### src/rtl/spram_wb_bridge.sv
// Wishbone B4 pipelined slave bridging to a single-port byte-writable RAM.
// Optionally zero-fills the RAM after reset before accepting requests.
`timescale 1ns/1ps
module spram_wb_bridge #(
  parameter int SIZE       = 'h80,
  parameter int ADDR_WIDTH = $clog2(SIZE) - 2,
  parameter bit INIT_ZERO  = 1'b1
) (
  input  logic                  clk,
  input  logic                  rst,
  input  logic                  wb_cyc_i,
  input  logic                  wb_stb_i,
  input  logic                  wb_we_i,
  input  logic [31:0]           wb_adr_i,
  input  logic [3:0]            wb_sel_i,
  input  logic [31:0]           wb_dat_i,
  output logic [31:0]           wb_dat_o,
  output logic                  wb_ack_o,
  output logic                  wb_err_o,
  output logic                  wb_stall_o,
  output logic [ADDR_WIDTH-1:0] ram_addr,
  output logic                  ram_ce,
  output logic [3:0]            ram_we,
  output logic [31:0]           ram_d,
  input  logic [31:0]           ram_q
);

  typedef enum logic [0:0] {ST_INIT = 1'b0, ST_RUN = 1'b1} state_t;

  localparam state_t              RST_STATE = INIT_ZERO ? ST_INIT : ST_RUN;
  localparam logic [ADDR_WIDTH:0] FILL_ONE  = 1;

  state_t                r_state, w_state_nxt;
  logic [ADDR_WIDTH:0]   r_fill, w_fill_nxt;
  logic                  r_stall, w_stall_nxt;
  logic                  r_ram_ce, w_ram_ce_nxt;
  logic [3:0]            r_ram_we, w_ram_we_nxt;
  logic [ADDR_WIDTH-1:0] r_ram_addr, w_ram_addr_nxt;
  logic [31:0]           r_ram_d, w_ram_d_nxt;
  logic                  r_s1_vld, w_s1_vld_nxt;
  logic                  r_s1_err, w_s1_err_nxt;
  logic                  r_s1_rd, w_s1_rd_nxt;
  logic                  r_ack, w_ack_nxt;
  logic                  r_err, w_err_nxt;
  logic                  r_ack_rd, w_ack_rd_nxt;

  logic w_accept;
  logic w_oor;
  logic w_unused_adr;

  assign w_accept     = wb_cyc_i & wb_stb_i & ~r_stall;
  assign w_oor        = |wb_adr_i[31:ADDR_WIDTH+2];
  assign w_unused_adr = ^wb_adr_i[1:0];

  // Dropping wb_cyc_i kills stage 1; its RAM access (if any) is already on the pins.
  always_comb begin
    w_state_nxt    = r_state;
    w_fill_nxt     = r_fill;
    w_stall_nxt    = 1'b0;
    w_ram_ce_nxt   = 1'b0;
    w_ram_we_nxt   = 4'h0;
    w_ram_addr_nxt = r_ram_addr;
    w_ram_d_nxt    = r_ram_d;
    w_s1_vld_nxt   = 1'b0;
    w_s1_err_nxt   = 1'b0;
    w_s1_rd_nxt    = 1'b0;
    w_ack_nxt      = r_s1_vld & ~r_s1_err & wb_cyc_i;
    w_err_nxt      = r_s1_vld & r_s1_err & wb_cyc_i;
    w_ack_rd_nxt   = r_s1_vld & ~r_s1_err & wb_cyc_i & r_s1_rd;
    case (r_state)
      ST_INIT: begin
        if (r_fill[ADDR_WIDTH]) begin
          w_state_nxt = ST_RUN;
        end else begin
          w_stall_nxt    = 1'b1;
          w_ram_ce_nxt   = 1'b1;
          w_ram_we_nxt   = 4'hF;
          w_ram_addr_nxt = r_fill[ADDR_WIDTH-1:0];
          w_ram_d_nxt    = 32'h0;
          w_fill_nxt     = r_fill + FILL_ONE;
        end
      end
      ST_RUN: begin
        if (w_accept) begin
          w_s1_vld_nxt = 1'b1;
          w_s1_err_nxt = w_oor;
          w_s1_rd_nxt  = ~wb_we_i;
          if (!w_oor) begin
            w_ram_ce_nxt   = 1'b1;
            w_ram_we_nxt   = wb_we_i ? wb_sel_i : 4'h0;
            w_ram_addr_nxt = wb_adr_i[ADDR_WIDTH+1:2];
            w_ram_d_nxt    = wb_dat_i;
          end else begin
            w_ram_ce_nxt = 1'b0;
          end
        end else begin
          w_s1_vld_nxt = 1'b0;
        end
      end
      default: begin
        w_state_nxt = RST_STATE;
      end
    endcase
  end

  always_ff @(posedge clk or posedge rst) begin
    if (rst) begin
      r_state    <= RST_STATE;
      r_fill     <= '0;
      r_stall    <= INIT_ZERO;
      r_ram_ce   <= 1'b0;
      r_ram_we   <= 4'h0;
      r_ram_addr <= '0;
      r_ram_d    <= 32'h0;
      r_s1_vld   <= 1'b0;
      r_s1_err   <= 1'b0;
      r_s1_rd    <= 1'b0;
      r_ack      <= 1'b0;
      r_err      <= 1'b0;
      r_ack_rd   <= 1'b0;
    end else begin
      r_state    <= w_state_nxt;
      r_fill     <= w_fill_nxt;
      r_stall    <= w_stall_nxt;
      r_ram_ce   <= w_ram_ce_nxt;
      r_ram_we   <= w_ram_we_nxt;
      r_ram_addr <= w_ram_addr_nxt;
      r_ram_d    <= w_ram_d_nxt;
      r_s1_vld   <= w_s1_vld_nxt;
      r_s1_err   <= w_s1_err_nxt;
      r_s1_rd    <= w_s1_rd_nxt;
      r_ack      <= w_ack_nxt;
      r_err      <= w_err_nxt;
      r_ack_rd   <= w_ack_rd_nxt;
    end
  end

  assign wb_ack_o   = r_ack;
  assign wb_err_o   = r_err;
  assign wb_stall_o = r_stall;
  assign wb_dat_o   = r_ack_rd ? ram_q : 32'h0;
  assign ram_ce     = r_ram_ce;
  assign ram_we     = r_ram_we;
  assign ram_addr   = r_ram_addr;
  assign ram_d      = r_ram_d;

endmodule
### config.mk
export PLATFORM = ihp-sg13g2
export DESIGN_NAME = spram_wb_bridge
export DESIGN_NICKNAME = d
export VERILOG_FILES = /design/src/rtl/spram_wb_bridge.sv
export SDC_FILE = /design/constraint.sdc
export NUM_CORES = 1
export LEC_CHECK = 0
export ABC_AREA = 1
export BUFFER_PORTS_ARGS = -buffer_cell sg13g2_buf_2
export CORE_MARGIN = 20
export CORE_UTILIZATION = 45
export CTS_CLUSTER_SIZE = 6
export DETAILED_ROUTE_END_ITERATION = 16
export PLACE_DENSITY = 0.8
export SLEW_MARGIN = 20
export SYNTH_ARGS = -nofsm -noshare
export SYNTH_HDL_FRONTEND = slang
export SYNTH_SLANG_ARGS = --single-unit
### constraint.sdc
create_clock -name clk -period 2.7 [get_ports clk]
set_clock_uncertainty 0.15 [all_clocks]
set_input_delay 0.27 -clock clk [delete_from_list [all_inputs] [get_ports clk]]
set_output_delay 0.27 -clock clk [all_outputs]
set_load 0.03 [all_outputs]
# Word level (Yosys, flattened, before mapping)
# Index checks and enable logic that the tools add are counted.
totals:
  register_bits: 56
  input_bits: 105
  out_inout_bits: 77
  elab_cells: 61
classes:
  addsub: 1
  n_eq_ne: 3
  n_mux: 28
  bitwise_logic: 12
  reduce_logical: 3
op_table:
  columns: ["cell", "n"]
  rows:
  - ["$mux 32", 4]
  - ["$pmux 32 s2", 1]
  - ["$reduce_or 25->1", 1]
  - ["$mux 4", 4]
  - ["$mux 5", 3]
  - ["$mux 1", 12]
  - ["$pmux 5 s2", 1]
  - ["$pmux 4 s2", 1]
  - ["$and 1x1->1", 7]
  - ["$add 6x1->6 const B", 1]
  - ["$mux 6", 1]
  - ["$not 1->1", 5]
  - ["$ne 2x2->1 const B", 2]
  - ["$reduce_and 3->1", 1]
  - ["$ne 2x1->1 const B", 1]
  - ["$pmux 1 s2", 1]
  - ["$reduce_and 2->1", 1]

# Longest topological paths before layout
# Gate-level depths: netlist (run 1).
depth:
  ltp_word: 4
  mapped_depth: 11
  ltp_nobuf: 9

# Least setup slack after synthesis (run 1)
# No wires, ideal clock.
synth_timing:
  kind: "input-to-reg"
  startpoint: "in wb_adr_i[9]"
  endpoint: "reg r_ram_d[0] (netlist: ram_d[0])"
  setup_ns: 0.118
  t_arrival_ns: 0.888
  required_ns: 2.432
  setup_slack_ns: 1.544
  stages: 11
  path_buffers: 2
  cell_sequence: "nor2_2 > nand2_1 > nor2b_2 > nand2_1 > nor2_2 > nand2_2 > buf_8 > inv_16 > buf_16 > nand2_2 > nand2_2"
synth_between:
  elab_chain_cells: 3
synth_rtl:
  columns: ["item", "line", "source"]
  rows:
  - ["start, declared", "14", "input logic [31:0] wb_adr_i,"]
  - ["$reduce_or 25->1", "52", "assign w_oor = |wb_adr_i[31:ADDR_WIDTH+2];"]
  - ["$ne 2x2->1 (no line)", null, null]
  - ["$reduce_and 3->1 (no line)", null, null]
  - ["end signal, assigned", "128", "r_ram_d <= w_ram_d_nxt;"]
  - ["end, declared", "39", "logic [31:0] r_ram_d, w_ram_d_nxt;"]
# Every way passes these cells.
# A chain may end at the register's enable or synchronous reset.

# Final worst setup path (run 1)
layout_timing:
  startpoint: "reg r_state"
  endpoint: "reg r_ram_d[30] (netlist: ram_d[30])"
layout_between:
  elab_chain_cells: 3
  elab_cells_between_ends: 6
  cone_classes: "eq/ne: 3; mux: 1; bitwise: 1; reduce/logical: 1"
layout_rtl:
  columns: ["item", "line", "source"]
  rows:
  - ["start, declared", "33", "state_t r_state, w_state_nxt;"]
  - ["start signal, assigned", "122", "r_state <= w_state_nxt;"]
  - ["$not 1->1 (no line)", null, null]
  - ["$ne 2x2->1 (no line)", null, null]
  - ["$reduce_and 3->1 (no line)", null, null]
# Parallel ways exist; a longest one is shown, timed or not.

==> reports/metrics.yaml, run 1 <==
drt_iter0_markers: 78
power_density_nw_per_um2: 212.7
layout_setup_ws_ns: 1.028
cts_sinks: 56
worst_r2r_endpoint: "ram_d[30]"
synthCells: 322
synth_comb_area_leader: "simple AND/OR/NAND/NOR gates"
well_tap_count: 0
cts_resized: 0
slew_headroom_pct: 90.25
yosysUniqueCellTypes: 26
hpwl_um: 10760
worst_pin_slew_ns: 0.2444
numCtsBuffers: 9
path_clk_slew_ns: 0.05
place_ws_ns: 0.8761
crit_path_end_kind: "flop"
syn_area_per_cell_um2: 16.60
reg2reg_from: "r_state"
fp-row-count: 28
p_leak_nw: 328.0
rsz0062_at_grt: "no"
wirelength_um: 12410
whs_endpoint: "r_s1_rd"
max_freq_mhz: 598.0
postCtsHoldBufs: 0
hp-class: "input pin to flop"
die_w_um: 149.0
fin_crit_ns: 1.672
grt_pass1_wl_um: 18290
grt_pass1_vias: 2692
grt_usage_pct: 7.477
cp_data_arrival_time_ns: 1.64
min_from: "wb_we_i"
insertion_delay_ns: 0.22
htree_levels: 3
via_count: 2543
final_layout_size_suffix_gt1_share_pct: 50.48
syn_to_final_growth_pct: 29.06
clockBufferDepth: 2
peakVddDrop_uv: 9259
port_buffers: 179
ys_warn_count: 1
globalplace.congestion: 0.5656
cts_setup_buffers: 0
filler_cell_count: 645
cts_tree: "done"
synth_area_um2: 5345
path_common_cell: "buf_1"
regToRegSetupSlack_ns: 1.03
yosys.area_share.simple_pct: 33.06
maxCapViolCount: 0
antenna_cells: 0
whs_ns: 0.04149
overflow: 0
cp.depth: 8
antenna_found_initial: 0
ant_nets: 0
core_um2: 11480
whs_path_depth: 2
io_pins: 182
cp_max_fo: 8
final.setup.tns_ns: 0
drv_slew: 0
critical_path_class: "flop to flop"
post-route-util_pct: 60.08
critPathSlowestCell: "dfrbpq_1"
synth_compound_area_share_pct: 1.358
totalPowerFinal_mw: 1.467
drv_fanout: 0
synth_fp_nets: 427
dieArea_um2: 22200
final-setup-viol-count: 0
synthXorXnorAreaFrac_pct: 0.8147
first_pass_iters: 4
yosys_register_bits: 56
cp_top_family: "buffers and inverters"
dieHeight_um: 149.0
slowest_delay_ns: 0.27
grt_max_degree: 9
fin_crit_sh_pct: 61.93
via_per_inst: 4.862
hold_viol: 0
crit_chain: "inv_2 -> nor3_2 -> nand2_2 -> buf_1 -> buf_1 -> buf_1 -> nand3_1 -> nand2_2"
nets: 630
ff2ff_path_depth: 8
routedWlPerCell_um: 23.72
synth.area.mux_share_pct: 0.6789
startpoint_type: "flop"
status: "complete, no violations"
synth_seq_area_share_pct: 51.32
critPathBufInv: 4
cts_root_buffer: "buf_4"
drc: 0
required_ns: 2.67
initial_core_util_pct: 46.55
==> metal layers <==
layer   GRT usage (%)  routed length [um]  up-vias
Metal1              -                   -     1423
Metal2          19.52                6979     1101
Metal3          11.38                5338       19
Metal4              0                  89        0
Metal5              0                   0        -
==> synthesized netlist by cell type <==
master    instances  area share (%)
a21oi_1           1            0.17
and2_1            2            0.34
and3_1            1            0.24
buf_1             4            0.54
buf_16            5             4.2
buf_4             1            0.27
buf_8             6             2.6
dfrbpq_1         56              51
inv_1            40             4.1
inv_16            1            0.64
inv_2             1            0.14
inv_4             1            0.20
mux2_1            2            0.68
nand2_1          62             8.4
nand2_2          62              13
nand2b_1          2            0.34
nand3_1          38             6.4
nor2_1           13             1.8
nor2_2            9             1.8
nor2b_1           2            0.34
nor2b_2           1            0.24
nor3_1            1            0.17
nor3_2            1            0.31
o21ai_1           7             1.2
xnor2_1           2            0.54
xor2_1            1            0.27
==> stage by stage <==
| step | instance area, um2 | instances |
|---|---|---|
| 2_1_floorplan | 5345 | 322 |
| 3_3_place_gp | 6768 | 514 |
| 3_5_place_dp | 6768 | 514 |
| 4_1_cts | 6898 | 523 |
| 5_1_grt | 6898 | 523 |
| 6_report | 6898 | 523 |
==> cell usage in the layout (no fill, tap or decap) <==
cell type and count:
and2_1 2, nor2_2 9, inv_4 1, a21oi_1 1
nand2_2 62, inv_16 1, inv_1 40, nand2_1 62
nand2b_1 2, nor2_1 13, nor2b_2 1, buf_2 179
dfrbpq_1 56, and3_1 1, nand3_1 38, buf_4 9
buf_1 29, nor3_2 1, inv_2 1, xor2_1 1
xnor2_1 2, nor3_1 1, nor2b_1 2, o21ai_1 7
mux2_1 2
==> worst reg2reg max path: cells and delay by family (launching register included) <==
family	cells	stage delay, ns
buffers and inverters	4	0.63
and+or+nand+nor	4	0.51
DFF	1	0.27
==> cell families after synthesis <==
kind of cell	Yosys count
compound gates	8
xor+xnor	3
buf+inv	59
flops	56
mux	2
simple gates	194
==> sequential cells by signal, summed over array words and instances, names as in the netlist <==
name,cells
r_fill,6
r_s1_err,1
ram_we,4
r_state,1
r_s1_rd,1
ram_addr,5
r_s1_vld,1
ram_d,32
r_ack_rd,1
wb_err_o,1
wb_stall_o,1
ram_ce,1
wb_ack_o,1
==> layout make-up <==
| type | count | area, um2 | share of cell area, % |
|---|---|---|---|
| Timing Repair Buffer | 208 | 1834 | 26.59 |
| Inverter | 43 | 270.3 | 3.919 |
| Sequential cell | 56 | 2743 | 39.77 |
| Clock buffer | 9 | 130.6 | 1.894 |
| Multi-Input combinational cell | 207 | 1920 | 27.83 |
==> worst max path at each step <==
stage                       from  slack (ns)   endpoint
detailed placement  wb_adr_i[27]        0.88  ram_d[21]
finish                   r_state        1.03  ram_d[30]
global placement     wb_adr_i[8]        0.93  ram_d[21]
floorplan                    rst        1.09   r_ack_rd
global route             r_state        0.89  ram_d[21]
CTS                      r_state        1.00  ram_d[21]
==> where the power goes <==
| part | total (mW) | switching, mW | internal, mW |
|---|---|---|---|
| registers | 1.10 | 0.000612 | 1.10 |
| clock network | 0.282 | 0.159 | 0.123 |
| logic | 0.0822 | 0.0359 | 0.0462 |
| total | 1.47 | 0.195 | 1.27 |
No activity file was read; power rests on OpenSTA's default activity.
==> run 2, diff against run 1 <==
--- a/config.mk
+++ b/config.mk
@@ -8,10 +8,10 @@
 export ABC_AREA = 1
 export BUFFER_PORTS_ARGS = -buffer_cell sg13g2_buf_2
 export CORE_MARGIN = 20
-export CORE_UTILIZATION = 45
+export CORE_UTILIZATION = 42
 export CTS_CLUSTER_SIZE = 6
 export DETAILED_ROUTE_END_ITERATION = 16
-export PLACE_DENSITY = 0.8
+export PLACE_DENSITY = 0.78
 export SLEW_MARGIN = 20
 export SYNTH_ARGS = -nofsm -noshare
 export SYNTH_HDL_FRONTEND = slang
==> constraint.sdc (replaced) <==
create_clock -name clk -period 1.5 [get_ports clk]
set_clock_uncertainty 0.15 [all_clocks]
set_input_delay 0.15 -clock clk [delete_from_list [all_inputs] [get_ports clk]]
set_output_delay 0.15 -clock clk [all_outputs]
set_load 0.03 [all_outputs]
==> run 2 against run 1 <==
  * Via count increased by 7.7%
  * Sequential power is 81% higher
  * Worst setup slack worse by 0.83 ns
  * Die area grew 5.2%
  * Clock power increased by 80%
  * Routed wire length grew 9.9%
  * Design area rose by 11%
  * Critical endpoint is now ram_d[22]
  * Highest routed layer unchanged
==> reports/metrics.yaml, run 2 (synthesized netlist as in run 1, its figures left out) <==
cts_resized: 0  # unchanged
fin_crit_sh_pct: 86.49
ff2ff_path_depth: 8  # unchanged
filler_cell_count: 647  # was 645
whs_endpoint: "ram_addr[0]"  # was r_s1_rd
fp-row-count: 29  # was 28
hpwl_um: 11120  # was 10760 um
ant_nets: 0  # unchanged
grt_pass1_vias: 2820  # was 2692
io_pins: 182  # unchanged
cts_sinks: 56  # unchanged
hp-class: "input pin to flop"  # unchanged
required_ns: 1.46  # was 2.67 ns
top_layer: "Metal4"  # unchanged
peakVddDrop_uv: 6826  # was 9259 uV
p_leak_nw: 351.9  # was 328.0 nW
whs_path_depth: 5  # was 2
final_common_cell: "buf_2"  # unchanged
hold_viol: 0  # unchanged
cp_data_arrival_time_ns: 1.26  # was 1.64 ns
clockBufferDepth: 2  # unchanged
cts_setup_buffers: 0  # unchanged
nets: 676  # was 630
grt_pass1_wl_um: 20430  # was 18290 um
crit_path_end_kind: "flop"  # unchanged
net-switching-power_mw: 0.3616  # was 0.1954 mW
antenna_cells: 0  # unchanged
cts_tree: "done"  # unchanged
slew_headroom_pct: 91.15  # was 90.25%
via_per_inst: 4.814  # was 4.862
intPower_mw: 2.346  # was 1.272 mW
initial_core_util_pct: 43.41  # was 46.55%
critPathSlowestCell: "dlygate4sd3_1"  # was dfrbpq_1
wirelength_metal2_um: 8182  # was 6979 um
wirelength_um: 13630  # was 12410 um
dieHeight_um: 152.8  # was 149.0 um
slowest_delay_ns: 0.34  # was 0.27 ns
maxCapViolCount: 0  # unchanged
whs_ns: 0.03180  # was 0.04149 ns
path_clk_slew_ns: 0.04  # was 0.05 ns
cp_max_fo: 8  # unchanged
largest_reg_flops: 32  # unchanged
die_w_um: 152.8  # was 149.0 um
grt_usage_pct: 7.737  # was 7.477%
drv_fanout: 0  # unchanged
overflow: 0  # unchanged
layout_setup_ws_ns: 0.2026  # was 1.028 ns
insertion_delay_ns: 0.22  # about the same
core_um2: 12310  # was 11480 um2
antenna_found_initial: 0  # unchanged
power_density_nw_per_um2: 354.7  # was 212.7 nW/um2
htree_levels: 3  # unchanged
drv_slew: 0  # unchanged
cp_top_family: "buffers and inverters"  # unchanged
pwr-share-comb_pct: 7.9  # was 5.6%
min_from: "wb_adr_i[2]"  # was wb_we_i
final.setup.tns_ns: 0  # unchanged
drc: 0  # unchanged
clkPwrFrac_pct: 18.7  # was 19.2%
crit_chain: "dlygate4sd3_1 -> buf_2 -> inv_1 -> nor3_2 -> nand2_2 -> buf_8 -> buf_4 -> buf_2 -> nand3_1 -> nand2_2"  # was inv_2 -> nor3_2 -> nand2_2 -> buf_1 -> buf_1 -> buf_1 -> nand3_1 -> nand2_2
worst_r2r_endpoint: "ram_d[22]"  # was ram_d[30]
fin_crit_ns: 1.297
worst_pin_slew_ns: 0.2219  # was 0.2444 ns
postCtsHoldBufs: 39  # was 0
most-common-layout-cells: "buf_2 (184), nand2_1 (62), nand2_2 (62)"  # was buf_2 (179), nand2_1 (62), nand2_2 (62)
final-setup-viol-count: 0  # unchanged
well_tap_count: 0  # unchanged
max_freq_mhz: 770.8
drt_iter0_markers: 137  # was 78
final_layout_size_suffix_gt1_share_pct: 47.80  # was 50.48%
routedWlPerCell_um: 23.96  # was 23.72 um
dieArea_um2: 23350  # was 22200 um2
critPathBufInv: 6  # was 4
first_pass_iters: 4  # unchanged
p_sw_share_pct: 13.35  # was 13.32%
wl_metal3_um: 5226  # was 5338 um
startpoint_type: "input pin"  # was flop
grt_max_degree: 9  # unchanged
globalplace.congestion: 0.6059  # was 0.5656
status: "complete, no violations"  # unchanged
critical_path_class: "input pin to flop"  # was flop to flop
rsz0062_at_grt: "no"  # unchanged
cts_root_buffer: "buf_4"  # unchanged
dr_wl_metal4_um: 225  # was 89 um
seqPwrFrac_pct: 73.3  # was 75.2%
place_ws_ns: 0.2120  # was 0.8761 ns
regToRegSetupSlack_ns: 0.21  # was 1.03 ns
via_count: 2739  # was 2543
syn_to_final_growth_pct: 42.84  # was 29.06%
reg2reg_from: "r_state"  # unchanged
numCtsBuffers: 9  # unchanged
port_buffers: 179  # unchanged
run 2: cell types whose count changed in the layout (fill, tap and decap cells not counted):
| cell | change |
|---|---|
| dlygate4sd3_1 | +39 |
| buf_2 | +5 |
| buf_8 | +2 |
| buf_1 | -1 |
| buf_4 | +1 |
run 2: per-stage QoR:
stage | util (%) | power (mW) | area (um2) | instances
global route | 62.01 | 2.781 | 7635 | 569
global placement | 55.78 | 2.161 | 6868 | 521
floorplan | - | 2.053 | 5345 | 322
finish | 62.01 | 2.708 | 7635 | 569
CTS | 62.01 | 2.731 | 7635 | 569
detailed placement | 55.78 | 2.165 | 6868 | 521
run 2: worst reg2reg max path: stages (launching register included):
cell and delay (ns):
dfrbpq_1 0.27, inv_2 0.10, nor3_2 0.16, nand2_2 0.10, buf_8 0.11, buf_4 0.09, buf_2 0.11, nand3_1 0.06
nand2_2 0.04
run 2: worst max path at each step:
stage | startpoint | endpoint | slack, ns | cells after the start
2_1_floorplan | rst | r_ack_rd | 0.01 | 1
3_3_place_gp | wb_adr_i[28] | ram_d[25] | 0.24 | 12
3_5_place_dp | wb_adr_i[10] | ram_d[24] | 0.21 | 12
4_1_cts | r_ack_rd | wb_dat_o[11] | 0.19 | 5
5_1_grt | r_ack_rd | wb_dat_o[11] | 0.08 | 5
6_report | wb_cyc_i | ram_d[22] | 0.20 | 10
run 2: layout make-up:
cell class / instances / area, um2 / area share, %
sequential: 56 / 2743 / 35.93
timing repair buffer: 254 / 2571 / 33.67
multi-input combinational: 207 / 1920 / 25.14
inverter: 43 / 270.3 / 3.541
clock buffer: 9 / 130.6 / 1.711
run 2: power by group through the flow:
stage                     clock network, mW  registers [mW]  logic [mW]
final                                 0.507            1.99       0.215
after global placement                    0            2.01       0.148
after CTS                             0.532            1.98       0.214
after detailed placement                  0            2.01       0.151
after floorplan                           0            2.02      0.0364
after global routing                  0.568            1.98       0.231
run 2: per-layer routing:
layer / track usage [%] / up-vias
Metal1: - / 1517
Metal2: 22.05 / 1179
Metal3: 10.33 / 43
Metal4: 0.03899 / 0
Metal5: 0 / -
